## src/rtl/mux_arbiter_pkg.sv

```systemverilog
// Shared constants and types for the round-robin mux arbiter.
// Imported by the arbiter top and its pick sub-module.
package mux_arbiter_pkg;

    localparam int N_REQ = 4;
    localparam int SEL_W = 2;

    typedef enum logic [1:0] {
        ST_IDLE  = 2'd0,
        ST_GRANT = 2'd1,
        ST_GAP   = 2'd2
    } state_e;

    function automatic logic [N_REQ-1:0] onehot(input logic [SEL_W-1:0] s);
        onehot    = '0;
        onehot[s] = 1'b1;
    endfunction

endpackage

```

## src/rtl/mux_arbiter_rr_pick.sv

```systemverilog
// Combinational round-robin pick: first set req after ptr, wrapping,
// with ptr itself scanned last.
module rr_pick
    import mux_arbiter_pkg::*;
(
    input  logic [N_REQ-1:0] req,
    input  logic [SEL_W-1:0] ptr,
    output logic             valid,
    output logic [SEL_W-1:0] idx
);

    logic [SEL_W-1:0] cand;

    // Scan from lowest priority up so the highest priority hit wins.
    always_comb begin
        valid = |req;
        idx   = ptr;
        cand  = ptr;
        for (int k = N_REQ; k >= 1; k--) begin
            cand = ptr + SEL_W'(k);
            if (req[cand]) idx = cand;
        end
    end

endmodule

```

## src/rtl/mux_arbiter.sv

```systemverilog
// Round-robin owner of the 4:1 mux with bounded hold and a mandatory
// one-cycle gap between owners.
module mux_arbiter
    import mux_arbiter_pkg::*;
#(
    parameter int MAX_HOLD = 8
) (
    input  logic             clk,
    input  logic             reset,
    input  logic [N_REQ-1:0] req,
    input  logic [N_REQ-1:0] data_in,
    output logic [N_REQ-1:0] grant,
    output logic [SEL_W-1:0] select_lines,
    output logic             busy,
    output logic             data_out,
    output logic             timeout
);

    localparam logic [7:0] HOLD_LAST = 8'(MAX_HOLD - 1);

    state_e           state_q, state_d;
    logic [SEL_W-1:0] ptr_q, ptr_d;
    logic [SEL_W-1:0] sel_q, sel_d;
    logic [7:0]       cnt_q, cnt_d;
    logic             to_q, to_d;

    logic [SEL_W-1:0] pick_ptr;
    logic             pick_valid;
    logic [SEL_W-1:0] pick_idx;
    logic             others;

    // In GAP the pick already sees the just-released owner as pointer.
    assign pick_ptr = (state_q == ST_GAP) ? sel_q : ptr_q;

    rr_pick u_pick (
        .req   (req),
        .ptr   (pick_ptr),
        .valid (pick_valid),
        .idx   (pick_idx)
    );

    always_comb begin
        state_d = state_q;
        ptr_d   = ptr_q;
        sel_d   = sel_q;
        cnt_d   = cnt_q;
        to_d    = 1'b0;
        others  = |(req & ~onehot(sel_q));
        unique case (state_q)
            ST_IDLE: begin
                if (pick_valid) begin
                    state_d = ST_GRANT;
                    sel_d   = pick_idx;
                    cnt_d   = '0;
                end
            end
            ST_GRANT: begin
                if (!req[sel_q]) begin
                    state_d = ST_GAP;
                end else if (cnt_q == HOLD_LAST && others) begin
                    state_d = ST_GAP;
                    to_d    = 1'b1;
                end else if (cnt_q != HOLD_LAST) begin
                    cnt_d = cnt_q + 8'd1;
                end
            end
            ST_GAP: begin
                ptr_d = sel_q;
                if (pick_valid) begin
                    state_d = ST_GRANT;
                    sel_d   = pick_idx;
                    cnt_d   = '0;
                end else begin
                    state_d = ST_IDLE;
                end
            end
            default: state_d = ST_IDLE;
        endcase
    end

    always_ff @(posedge clk or posedge reset) begin
        if (reset) begin
            state_q <= ST_IDLE;
            ptr_q   <= 2'd3;
            sel_q   <= '0;
            cnt_q   <= '0;
            to_q    <= 1'b0;
        end else begin
            state_q <= state_d;
            ptr_q   <= ptr_d;
            sel_q   <= sel_d;
            cnt_q   <= cnt_d;
            to_q    <= to_d;
        end
    end

    assign busy         = (state_q == ST_GRANT);
    assign select_lines = sel_q;
    assign grant        = busy ? onehot(sel_q) : '0;
    assign timeout      = to_q;
    assign data_out     = busy & data_in[sel_q];

endmodule

```

## config.mk

```make
export PLATFORM = asap7
export DESIGN_NAME = mux_arbiter
export DESIGN_NICKNAME = d
export VERILOG_FILES = /design/src/rtl/mux_arbiter_pkg.sv /design/src/rtl/mux_arbiter_rr_pick.sv /design/src/rtl/mux_arbiter.sv
export SDC_FILE = /design/constraint.sdc
export NUM_CORES = 1
export LEC_CHECK = 0
export BUFFER_PORTS_ARGS = -buffer_cell BUFx2_ASAP7_75t_R
export CAP_MARGIN = 20
export CORE_MARGIN = 0.5
export CORE_UTILIZATION = 50
export CORNER = WC
export DETAILED_ROUTE_END_ITERATION = 6
export GPL_ROUTABILITY_DRIVEN = 0
export PLACE_DENSITY_LB_ADDON = 0.2
export REMOVE_ABC_BUFFERS = 1
export SLEW_MARGIN = 40
export SYNTH_ARGS = -nofsm -noshare
export SYNTH_HDL_FRONTEND = slang
export SYNTH_SLANG_ARGS = --single-unit
```

## constraint.sdc

```tcl
# times in ps, capacitances in fF
create_clock -name clk -period 670 [get_ports clk]
set_clock_uncertainty 5 [all_clocks]
set_input_delay 33.5 -clock clk [delete_from_list [all_inputs] [get_ports clk]]
set_output_delay 33.5 -clock clk [all_outputs]
set_load 3 [all_outputs]
```

## Word level (Yosys, flattened, before mapping)

Cells that the tools add are included.
W data, S select, Z words.

- Flip-flop bits (word level): 15
- Bits of input ports: 10
- Output and inout bits: 9
- Logic and storage cells: 67

- Add/subtract/negate cells: 4
- $lt $le $gt $ge: 5
- Equality and inequality tests: 10
- Multiplexer cells: 30
- Bitwise logic cells: 3
- Reductions and logical operators: 10

Operators with widths:

| operator | number |
|---|---|
| $mux W8 | 4 |
| $pmux W8 S2 | 1 |
| $mux W2 | 7 |
| $lt A2 B3 Y1 const B | 4 |
| $bmux W1 S2 | 5 |
| $mux W1 | 10 |
| $add A8 B1 Y8 const B | 1 |
| $eq A8 B3 Y1 const B | 1 |
| $ne A8 B3 Y1 const B | 1 |
| $reduce_or A4 Y1 | 2 |
| $ne A2 B1 Y1 const B | 3 |
| $pmux W2 S3 | 1 |
| $reduce_and A5 Y1 | 1 |
| $add A2 B2 Y2 const B | 2 |
| $and A4 B4 Y4 | 1 |
| $mux W4 | 1 |
| $ne A2 B2 Y1 const B | 2 |
| $not A4 Y4 | 1 |
| $reduce_and A2 Y1 | 2 |
| $ne A3 B2 Y1 const B | 1 |
| $add A2 B1 Y2 const B | 1 |
| $demux W1 S2 | 1 |
| $eq A2 B1 Y1 const B | 1 |
| $eq A2 B2 Y1 const B | 1 |
| other kinds (6) | 7 |

## Longest topological paths before layout

Gate-level depths: netlist of the first run.

- Word-level depth: 11
- Mapped depth: 7

## Modules after synthesis

From an unflattened synthesis of the first run, not the netlist that was laid out.

- Cells, all modules: 122
- Area total of the unflattened synthesis: 15.630 um2

By module, submodules not included:

| module | times used | cells an instance | area each (um2) | sequential area each (um2) |
|---|---|---|---|---|
| mux_arbiter | 1 | 106 | 14.172 | 5.686 |
| rr_pick | 1 | 16 | 1.458 | 0.000 |

## Least setup slack after synthesis of the first run

No wires, ideal clock.

- Path kind: register to register
- Start: register sel_q[1], in the netlist select_lines[1]
- End: register cnt_q[5]
- Library setup time: 39.1 ps
- Arrival: 372.0 ps
- Data required time: 625.9 ps
- Path slack: 253.8 ps
- Cell stages (with the launch flop): 6
- Clock period less this slack: 416.2 ps
- Path through: DFFASRHQNx1 > BUFx3 > OA211x2 > OR3x2 > OR4x2 > AOI22x1

- Word-level cells in the longest chain between the ends: 10
- Elaborated cells between the ends (all ways): 14
- Classes of those cells: order compare: 2; eq/ne: 2; mux: 4; bitwise: 2; reduce/logical: 4

RTL lines:

| what | RTL line | source |
|---|---|---|
| from (decl) | mux_arbiter.sv:23 | `logic [SEL_W-1:0] sel_q, sel_d;` |
| from (signal assigned) | mux_arbiter.sv:91 | `sel_q <= sel_d;` |
| $lt A2 B3 Y1 (implied by the code) or $ge A2 B1 Y1 (tied branches) | mux_arbiter_pkg.sv:16 | `onehot[s] = 1'b1;` |
| $logic_and A1 B1 Y1 (implied by the code) | mux_arbiter_pkg.sv:16 |  |
| $mux W1 (implied by the code) | mux_arbiter_pkg.sv:16 |  |
| $demux W1 S2 | mux_arbiter_pkg.sv:16 |  |
| $not A4 Y4 | mux_arbiter.sv:48 | `others = \|(req & ~onehot(sel_q));` |
| $and A4 B4 Y4 | mux_arbiter.sv:48 |  |
| $reduce_or A4 Y1 | mux_arbiter.sv:48 |  |
| $logic_and A1 B1 Y1 | mux_arbiter.sv:60 | `end else if (cnt_q == HOLD_LAST && others) begin` |
| $ne A2 B2 Y1 (no source line) | -- |  |
| $reduce_and A5 Y1 (no source line) (*) | -- |  |
| to (signal assigned) | mux_arbiter.sv:92 | `cnt_q <= cnt_d;` |
| to (decl) | mux_arbiter.sv:24 | `logic [7:0] cnt_q, cnt_d;` |

Every way passes the cells marked *; elsewhere a longest branch is shown, timed or not. The select of a mux whose other input is x is not followed.
A chain may end at the register's enable or synchronous reset.

## Worst setup path after layout of the first run

- Start: register state_q[0]
- End: output data_out

- Word-level cells in the longest chain between the ends: 2

RTL lines:

| what | RTL line | source |
|---|---|---|
| from (decl) | mux_arbiter.sv:21 | `state_e state_q, state_d;` |
| from (signal assigned) | mux_arbiter.sv:89 | `state_q <= state_d;` |
| $eq A2 B1 Y1 | mux_arbiter.sv:97 | `assign busy = (state_q == ST_GRANT);` |
| $and A1 B1 Y1 | mux_arbiter.sv:101 | `assign data_out = busy & data_in[sel_q];` |
| to (decl) | mux_arbiter.sv:15 | `output logic data_out,` |

Every way passes these cells.

==> results.yml, run 1 <==
sta:
  final_max_slew_viol_count: 0
  hold_violations: 0
  layout_setup_ws_ps: 173
  setup_violations: 0
  max_slew.worst_pin.slew_ps: 172
  slew_headroom: 0.464
  setup_tns_ps: 0
  post-route-period-util: 0.742
  min_period_ps: 497
  timing.fmax_mhz: 2010
  rsz0062_at_grt: "no"
layout:
  multiInputGateArea_um2: 10.2
  drive_gt1_frac: 0.382
  ff_latch_area_um2: 5.69
  n_antenna_cell: 0
  final_common_cell: "BUFx2"
  layout.cells.most_common_list: "BUFx2 (23), INVx1 (17), DFFASRHQNx1 (15), TIEHIx1 (15), OA211x2 (12)"
  syn_to_final_growth_pct: 15.4
  final_nets: 181
  fill_cells: 181
die:
  ios: 19
  core_um2: 33.4
  fp.dieW_um: 6.95
  die_h_um: 6.95
  initial_utilization: 0.530
  die-area_um2: 48.3
  core.rowCount: 21
clocking:
  postCtsSetupRepairBufs: 0
  cts-root-buf: "BUFx2"
  clk_pin_slew_ps: 42
  cts_tree: "done"
  postCtsHoldBufs: 1
  ctsResizeCount: 0
  clock_sink_count: 15
  ctsLongestPathBuffers: 2
  clock_latency_ps: 64
  cts_buffers: 3
  h-tree-depth: 1
power:
  vdd_ir_drop_max_mv: 4.52
  p_leak_nw: 202
  power.density_nw_per_um2: 6470
  total_power_mw: 0.132
synthesis:
  ys_ff_latch: 15
  yosys-top-cells-area: "DFFASRHQNx1 (32%), OA211x2 (7.9%), AND3x1 (5.4%)"
  synth_top_area_frac: 0.322
  synth.avg_cell_area_um2: 0.126
  synth.cell_area_um2: 17.7
  yosys_warnings: 1
  yosysSeqAreaShare: 0.322
  synth_top_cell_by_area: "DFFASRHQNx1"
  syn_inst: 140
  synth.distinct_cells: 35
drt:
  vias: 1384
  drc: 0
  viasPerCell: 6.53
  wl_m4_um: 27
  routedWlPerCell_um: 1.56
  wirelength_um: 330
  first_pass_iters: 2
  ant_nets: 0
  drt_iter0_markers: 41
  route.m3.wl_um: 163
  drt-m2-wl_um: 134
worst_setup_path:
  worst_ep_arrival_time_ps: 459
  start_kind: "register"
  cp.required_ps: 632
  critPathMaxFanout: 12
  end_kind: "output port"
  path_class: "register to output port"
place:
  place.detailed.hpwl_um: 246
  io_buffers: 18
  place_ws_ps: 201
run_status:
  status: "finished clean"
global_route:
  grt_pass1_wl_um: 558
  grt_max_degree: 16
  grt_pass1_vias: 1304
  grt_usage: 0.0893
  grt-ovfl-total: 0
worst_hold_path:
  hp-class: "primary input to async pin"
run:
  drv_cap: 0
-- per-layer routing --
layer / global-route usage / share of wire / up-vias
M1: - / - / 549
M2: 0.220 / 0.41 / 750
M3: 0.174 / 0.49 / 76
M4: 0.0232 / 0.082 / 9
M5: 0.0234 / 0.015 / 0
M6: 0 / 0 / 0
M7: 0 / 0 / -
-- Yosys cell counts --
master and n:
BUFx2 3, AND5x1 4, INVx8 1, BUFx6f 1
AOI22x1 2, AOI21x1 1, AO221x2 1, TIEHIx1 1
OA211x2 12, AND4x2 1, AO21x1 6, NOR2x1 3
AO221x1 1, OR4x1 3, OR4x2 2, AND3x1 11
AO31x2 1, OA31x2 1, OR5x1 1, BUFx3 2
NOR3x1 1, OR3x2 1, OR2x4 2, OR3x1 8
INVx1 18, AND2x2 7, OR2x2 4, NAND2x1 8
DFFASRHQNx1 15, AND4x1 3, BUFx12f 1, OAI22x1 1
OAI21x1 5, OA21x2 7, INVx2 1
-- layout make-up --
cell class / instances / share of cell area
inverters: 20 / 0.0493
well taps: 42 / 0.0600
flip-flops and latches: 15 / 0.279
repair buffers: 19 / 0.0679
tie cells: 15 / 0.0321
clock buffers: 4 / 0.0143
multi-input cells: 97 / 0.498
-- critical path: stages (launching register included) --
cell and delay [ps]:
DFFASRHQNx1 123, INVx1 44, NAND2x1 44, INVx1 61, OA211x2 82, BUFx2 39
-- worst paths after layout --
path | depth (start not counted) | start | end | slack, ps
setup reg to reg | 4 | select_lines[0] | cnt_q[5] | 197
max in group asynchronous | 3 | reset | ptr_q[0] | 589
hold reg to reg | 1 | cnt_q[5] | cnt_q[5] | 99
min in group clk | 3 | req[1] | state_q[0] | 26
hold / removal | 3 | reset | timeout | 6
setup / recovery | 5 | state_q[0] | data_out | 173
-- power by group --
part,switching [mW],internal (mW),leakage (nW)
Sequential,0.0120,0.0267,31.7
Combinational,0.0414,0.0406,166
Clock,0.00656,0.00472,3.77
-- sequential cells by signal, indices dropped and copies added, names as in the netlist --
register	cells
state_q	2
timeout	1
select_lines	2
cnt_q	8
ptr_q	2
-- kinds of logic (layout without fill, tap and decap cells) --
| family | count (synthesis) | count (layout) | synth area share |
|---|---|---|---|
| other | 1 | 15 | 0.00247 |
| flip-flops | 15 | 15 | 0.322 |
| buffers and inverters | 27 | 43 | 0.101 |
| AO/OA/AOI/OAI | 38 | 38 | 0.256 |
| AND/OR/NAND/NOR | 59 | 59 | 0.318 |
-- metrics by stage --
step	instances	utilization	area, um^2	hold WS [ps]
global placement	207	0.600	20.0	91.6
floorplan	147	-	17.5	49.9
finish	212	0.612	20.4	6.35
global route	212	0.612	20.4	4.74
CTS	212	0.612	20.4	4.94
detailed placement	207	0.601	20.0	61.8
(Power assumes the default switching activity.)
==> run 2: changes to the inputs <==
Settings changed: ABC_AREA set to 1.
Clock period 670 ps to 434 ps, I/O delays scaled along.
==> run 2 against run 1 <==
  * Area after synthesis grew 8.7%
  * Global-route usage shrank 0.47 points
  * Sequential share of layout area shrank 3.9 points
  * Hold slack improved by 15 ps
  * Non-clock buffer count is 18 higher
  * Total power increased by 140%
  * Register-to-register slack lost 190 ps
  * Sequential power increased by 22%
  * Wire length stayed put
  * Critical path type is now register to register
  * Critical endpoint is now select_lines[0]
==> results.yml, run 2 <==
drt:
  drt_iter0_markers: 28
  ant_nets: 0
  viasPerCell: 5.58
  first_pass_iters: 2
  routedWlPerCell_um: 1.38
  wirelength_um: 330
  vias: 1340
  drc: 0
global_route:
  grt_pass1_wl_um: 542
  grt_max_degree: 16
  grt-ovfl-total: 0
  grt_pass1_vias: 1269
  grt_usage: 0.0847
worst_setup_path:
  start_kind: "register"
  path_class: "register to register"
  r2r_cells: 9
  endpoint: "select_lines[0]"
  worst_ep_arrival_time_ps: 467
  critPathMaxFanout: 5
  r2r-start: "state_q[1]"
  cp.required_ps: 471
  reg2reg_to: "select_lines[0]"
  end_kind: "register"
  critPathLaunch: "state_q[1]"
  regToRegSetupSlack_ps: 4
power:
  vdd_ir_drop_max_mv: 3.42
  power.density_nw_per_um2: 13400
  p_leak_nw: 242
run:
  drv_cap: 0
layout:
  final_common_cell: "BUFx2"
  layout.cells.most_common_list: "BUFx2 (32), NOR2x1 (21), INVx1 (16)"
  n_antenna_cell: 0
  largest_register_ffs: 8
  syn_to_final_growth_pct: 23.7
  final_nets: 207
  regMostFlops: "cnt_q"
  final_cell_area_um2: 23.8
  multiInputGateArea_um2: 11.3
  ff_latch_area_um2: 5.69
  drive_gt1_frac: 0.383
  fill_cells: 200
synthesis:
  yosys-top-cells-area: "DFFASRHQNx1 (30%), NOR2x1 (9.6%), AOI21x1 (7.3%)"
  yosys_most_used_dff: "DFFASRHQNx1"
  synth_compound_area_frac: 0.250
  synth.distinct_cells: 28
  synth_common_cells: "NOR2x1 (21), INVx1 (17), DFFASRHQNx1 (15)"
  synth.cell_area_um2: 19.2
  yosys.area_share.adder: 0
  ys_ff_latch: 15
  synth.most_common_cell: "NOR2x1"
  synth_top_area_frac: 0.296
  synthArstFlopShare: 1.00
  synth_comb_area_leader: "simple AND/OR/NAND/NOR gates"
  yosys.area_share.simple: 0.318
  synth_xor_area_frac: 0.0174
  syn_inst: 145
  yosysSeqAreaShare: 0.296
  synth_top_cell_by_area: "DFFASRHQNx1"
  yosys_warnings: 1
  synth.avg_cell_area_um2: 0.133
place:
  io_buffers: 18
  place.detailed.hpwl_um: 277
  place_ws_ps: 2.10
  place_area_um2: 22.7
clocking:
  h-tree-depth: 1
  clock_sink_count: 15
  cts_buffers: 3
  clk_pin_slew_ps: 44
  cts_tree: "done"
  cts-root-buf: "BUFx2"
  ctsLongestPathBuffers: 2
  clock_latency_ps: 64
sta:
  max_slew.worst_pin.slew_ps: 109
  setup_violations: 0
  layout_setup_ws_ps: 4.04
  timing.fmax_mhz: 2330
  rsz0062_at_grt: "yes"
  post-route-period-util: 0.991
  slew_headroom: 0.660
  hold_violations: 0
  min_period_ps: 430
  final_max_slew_viol_count: 0
die:
  die-area_um2: 51.9
  fp.dieW_um: 7.20
  die_h_um: 7.20
  ios: 19
  core_um2: 36.6
  core.rowCount: 22
  initial_utilization: 0.526
run_status:
  status: "finished clean"
worst_hold_path:
  hp-class: "primary input to async pin"
run 2: cell type report:
| class | instances | share of cell area |
|---|---|---|
| sequential | 15 | 0.239 |
| clock buffer | 4 | 0.0178 |
| timing repair buffer | 37 | 0.126 |
| inverter | 23 | 0.0589 |
| tap | 44 | 0.0540 |
| multi-input combinational | 102 | 0.477 |
| tie | 15 | 0.0276 |
run 2: cell families (layout without fill, tap and decap cells):
logic type | after synthesis | count (layout)
and+or+nand+nor | 59 | 59
buffers and inverters | 27 | 64
AOI/OAI and AO/OA | 41 | 41
DFF | 15 | 15
xor gates and xnor gates | 2 | 2
other | 1 | 15
run 2: worst max-delay path: stages, from the launching register on:
cell and delay [ps]:
DFFASRHQNx1 107, BUFx3 44, OAI21x1 41, NAND2x2 37, XNOR2x1 53, NOR2x1 35, NOR2x1 25, OAI21x1 22
AOI21x1 18, AOI21x1 19
run 2: routing by layer:
metal / track usage / wire (um)
M2: 0.204 / 135
M5: 0.00792 / 1
M4: 0.0299 / 24
M3: 0.170 / 169
M7: 0 / 0
M6: 0 / 0
run 2: worst min-delay path by stage:
stage	start	to	slack, ps	depth (start not counted)
floorplan	reset	cnt_q[0]	38	1
global placement	reset	timeout	76	2
detailed placement	reset	timeout	49	2
CTS	reset	cnt_q[0]	19	4
global route	reset	cnt_q[6]	21	4
finish	reset	select_lines[1]	21	4
run 2: metrics by stage:
step | power [mW] | hold slack [ps] | TNS, ps | util | instances
CTS | 0.306 | 19.3 | 0 | 0.636 | 235
global route | 0.331 | 21.2 | -20.1 | 0.650 | 240
floorplan | 0.240 | 38.1 | -397 | - | 155
finish | 0.319 | 21.2 | 0 | 0.650 | 240
detailed placement | 0.282 | 48.7 | 0 | 0.620 | 229
global placement | 0.279 | 75.7 | 0 | 0.620 | 229
run 2: timing repair:
item | CTS | global route
endpoints found under the setup margin | 0 | 3
endpoints found under the hold margin | 15 | 0
setup buffers | 0 | 5
gates resized for setup | 0 | 5
hold buffers | 2 | 0
run 2: where the power goes:
| part | leakage (nW) | internal, mW | switching (mW) |
|---|---|---|---|
| Clock | 7.07 | 0.0131 | 0.0104 |
| Combinational | 203 | 0.103 | 0.145 |
| Sequential | 32.1 | 0.0405 | 0.00657 |
| Total | 242 | 0.157 | 0.162 |
==> run 3: changes to the inputs <==
Clock period 434 ps to 520 ps, I/O delays scaled along.
==> run 3 against run 2 <==
  * Clock-buffer cell count stayed put
  * Via count down 4.3%
  * Total power down 24%
  * Hold slack gained 4.2 ps
  * Cell count down 5.4%
  * Sequential power fell by 15%
  * Critical path depth stayed put
  * Combinational power shrank 27%
==> results.yml, run 3 (synthesis gave the netlist of run 2 again) <==
run_status:
  status: "finished clean"
worst_setup_path:
  end_kind: "register"
  cp.required_ps: 552
  critPathMaxFanout: 6
  critPathSlowestCell: "DFFASRHQNx1"
  path_class: "register to register"
  worstPathBufferInverterCount: 2
  critical_path.top_delay_family: "simple AND/OR/NAND/NOR gates"
  start_kind: "register"
  cpMostUsedCell: "NOR2x2"
  worst_ep_arrival_time_ps: 502
  cpPeakStageDelay_ps: 88
  crit_chain: "BUFx2 -> NOR2x1 -> AO22x1 -> OAI21x1 -> NOR2x2 -> NOR2x2 -> INVx4 -> OA21x2 -> NOR2x2"
clocking:
  cts_buffers: 3
  h-tree-depth: 1
  cts-root-buf: "BUFx2"
  clk_pin_slew_ps: 43
  postCtsHoldBufs: 2
  postCtsSetupRepairBufs: 0
  clock_latency_ps: 64
  ctsLongestPathBuffers: 2
  ctsResizeCount: 0
  clock_sink_count: 15
  cts_tree: "done"
die:
  core_um2: 36.6
  ios: 19
  die_h_um: 7.20
  core.rowCount: 22
  fp.dieW_um: 7.20
  die-area_um2: 51.9
  initial_utilization: 0.526
layout:
  final_util: 0.614
  n_antenna_cell: 0
  final_cell_area_um2: 22.5
  drive_gt1_frac: 0.328
  multiInputGateArea_um2: 11.3
  fill_cells: 207
  layout.cells.most_common_list: "BUFx2 (27), NOR2x1 (21), INVx1 (16)"
  syn_to_final_growth_pct: 16.8
  ff_latch_area_um2: 5.69
  regMostFlops: "cnt_q"
  largest_register_ffs: 8
  final_common_cell: "BUFx2"
  final_nets: 194
sta:
  max_slew.worst_pin.slew_ps: 108
  rsz0062_at_grt: "no"
  slew_headroom: 0.663
  final_max_slew_viol_count: 0
  timing.fmax_mhz: 2120
  setup_tns_ps: 0
  hold_violations: 0
  min_period_ps: 471
  setup_violations: 0
  post-route-period-util: 0.905
place:
  place_area_um2: 21.9
  io_buffers: 18
  place.detailed.hpwl_um: 260
global_route:
  grt_usage: 0.0817
  grt_max_degree: 16
  grt_pass1_vias: 1239
  grt-ovfl-total: 0
  grt_pass1_wl_um: 523
drt:
  drc: 0
  first_pass_iters: 2
  viasPerCell: 5.65
  drt_iter0_markers: 18
  routedWlPerCell_um: 1.32
  wirelength_um: 300
  ant_nets: 0
  vias: 1282
power:
  p_leak_nw: 216
  power.density_nw_per_um2: 10800
  vdd_ir_drop_max_mv: 2.70
run:
  drv_cap: 0
worst_hold_path:
  hp-class: "primary input to async pin"
==> run 3: cell count changes in the layout (fill, tap and decap cells not counted), sizes merged <==
cell / change
BUF: -13
==> run 3: worst register-to-register path: stages (launching register included) <==
cell         delay, ps
DFFASRHQNx1         88
BUFx2               63
NOR2x1              48
AO22x1              51
OAI21x1             39
NOR2x2              40
NOR2x2              39
INVx4               22
OA21x2              33
NOR2x2              14
==> run 3: through the flow <==
stage	instances	total power, mW	hold WS (ps)	setup slack (ps)
after global routing	227	0.254	21.7	28.1
final	227	0.242	25.4	49.3
after detailed placement	221	0.224	53.0	54.7
after global placement	221	0.222	79.0	65.5
after CTS	227	0.244	22.2	47.0
after floorplan	155	0.200	42.4	34.5
==> run 3: final timing paths <==
path,startpoint,slack [ps],to,cells after the start
worst max-delay path,select_lines[1],49,cnt_q[4],9
worst min-delay path,reset,25,cnt_q[0],4
worst max register to register,select_lines[1],49,cnt_q[4],9
worst min register to register,cnt_q[6],83,cnt_q[6],1
max in group asynchronous,reset,418,ptr_q[0],4
min in group clk,req[1],32,select_lines[1],5
==> run 3: cell type report <==
| type | instances | area share |
|---|---|---|
| Multi-Input combinational cell | 102 | 0.501 |
| Sequential cell | 15 | 0.253 |
| Timing Repair Buffer | 24 | 0.0779 |
| Inverter | 23 | 0.0623 |
| Tap cell | 44 | 0.0571 |
| Tie cell | 15 | 0.0292 |
| Clock buffer | 4 | 0.0188 |
==> run 3: power by group <==
part           total [mW]  switching (mW)  internal [mW]
Combinational       0.183           0.114         0.0681
Clock              0.0195         0.00857         0.0109
Sequential         0.0400         0.00619         0.0338
==> run 3: layer usage <==
| metal | vias up | routed length [um] | global-route usage |
|---|---|---|---|
| M7 | - | 0 | 0 |
| M6 | 0 | 0 | 0 |
| M5 | 0 | 3 | 0.0150 |
| M4 | 9 | 23 | 0.0265 |
| M3 | 53 | 152 | 0.167 |
| M2 | 696 | 120 | 0.189 |
| M1 | 524 | - | - |
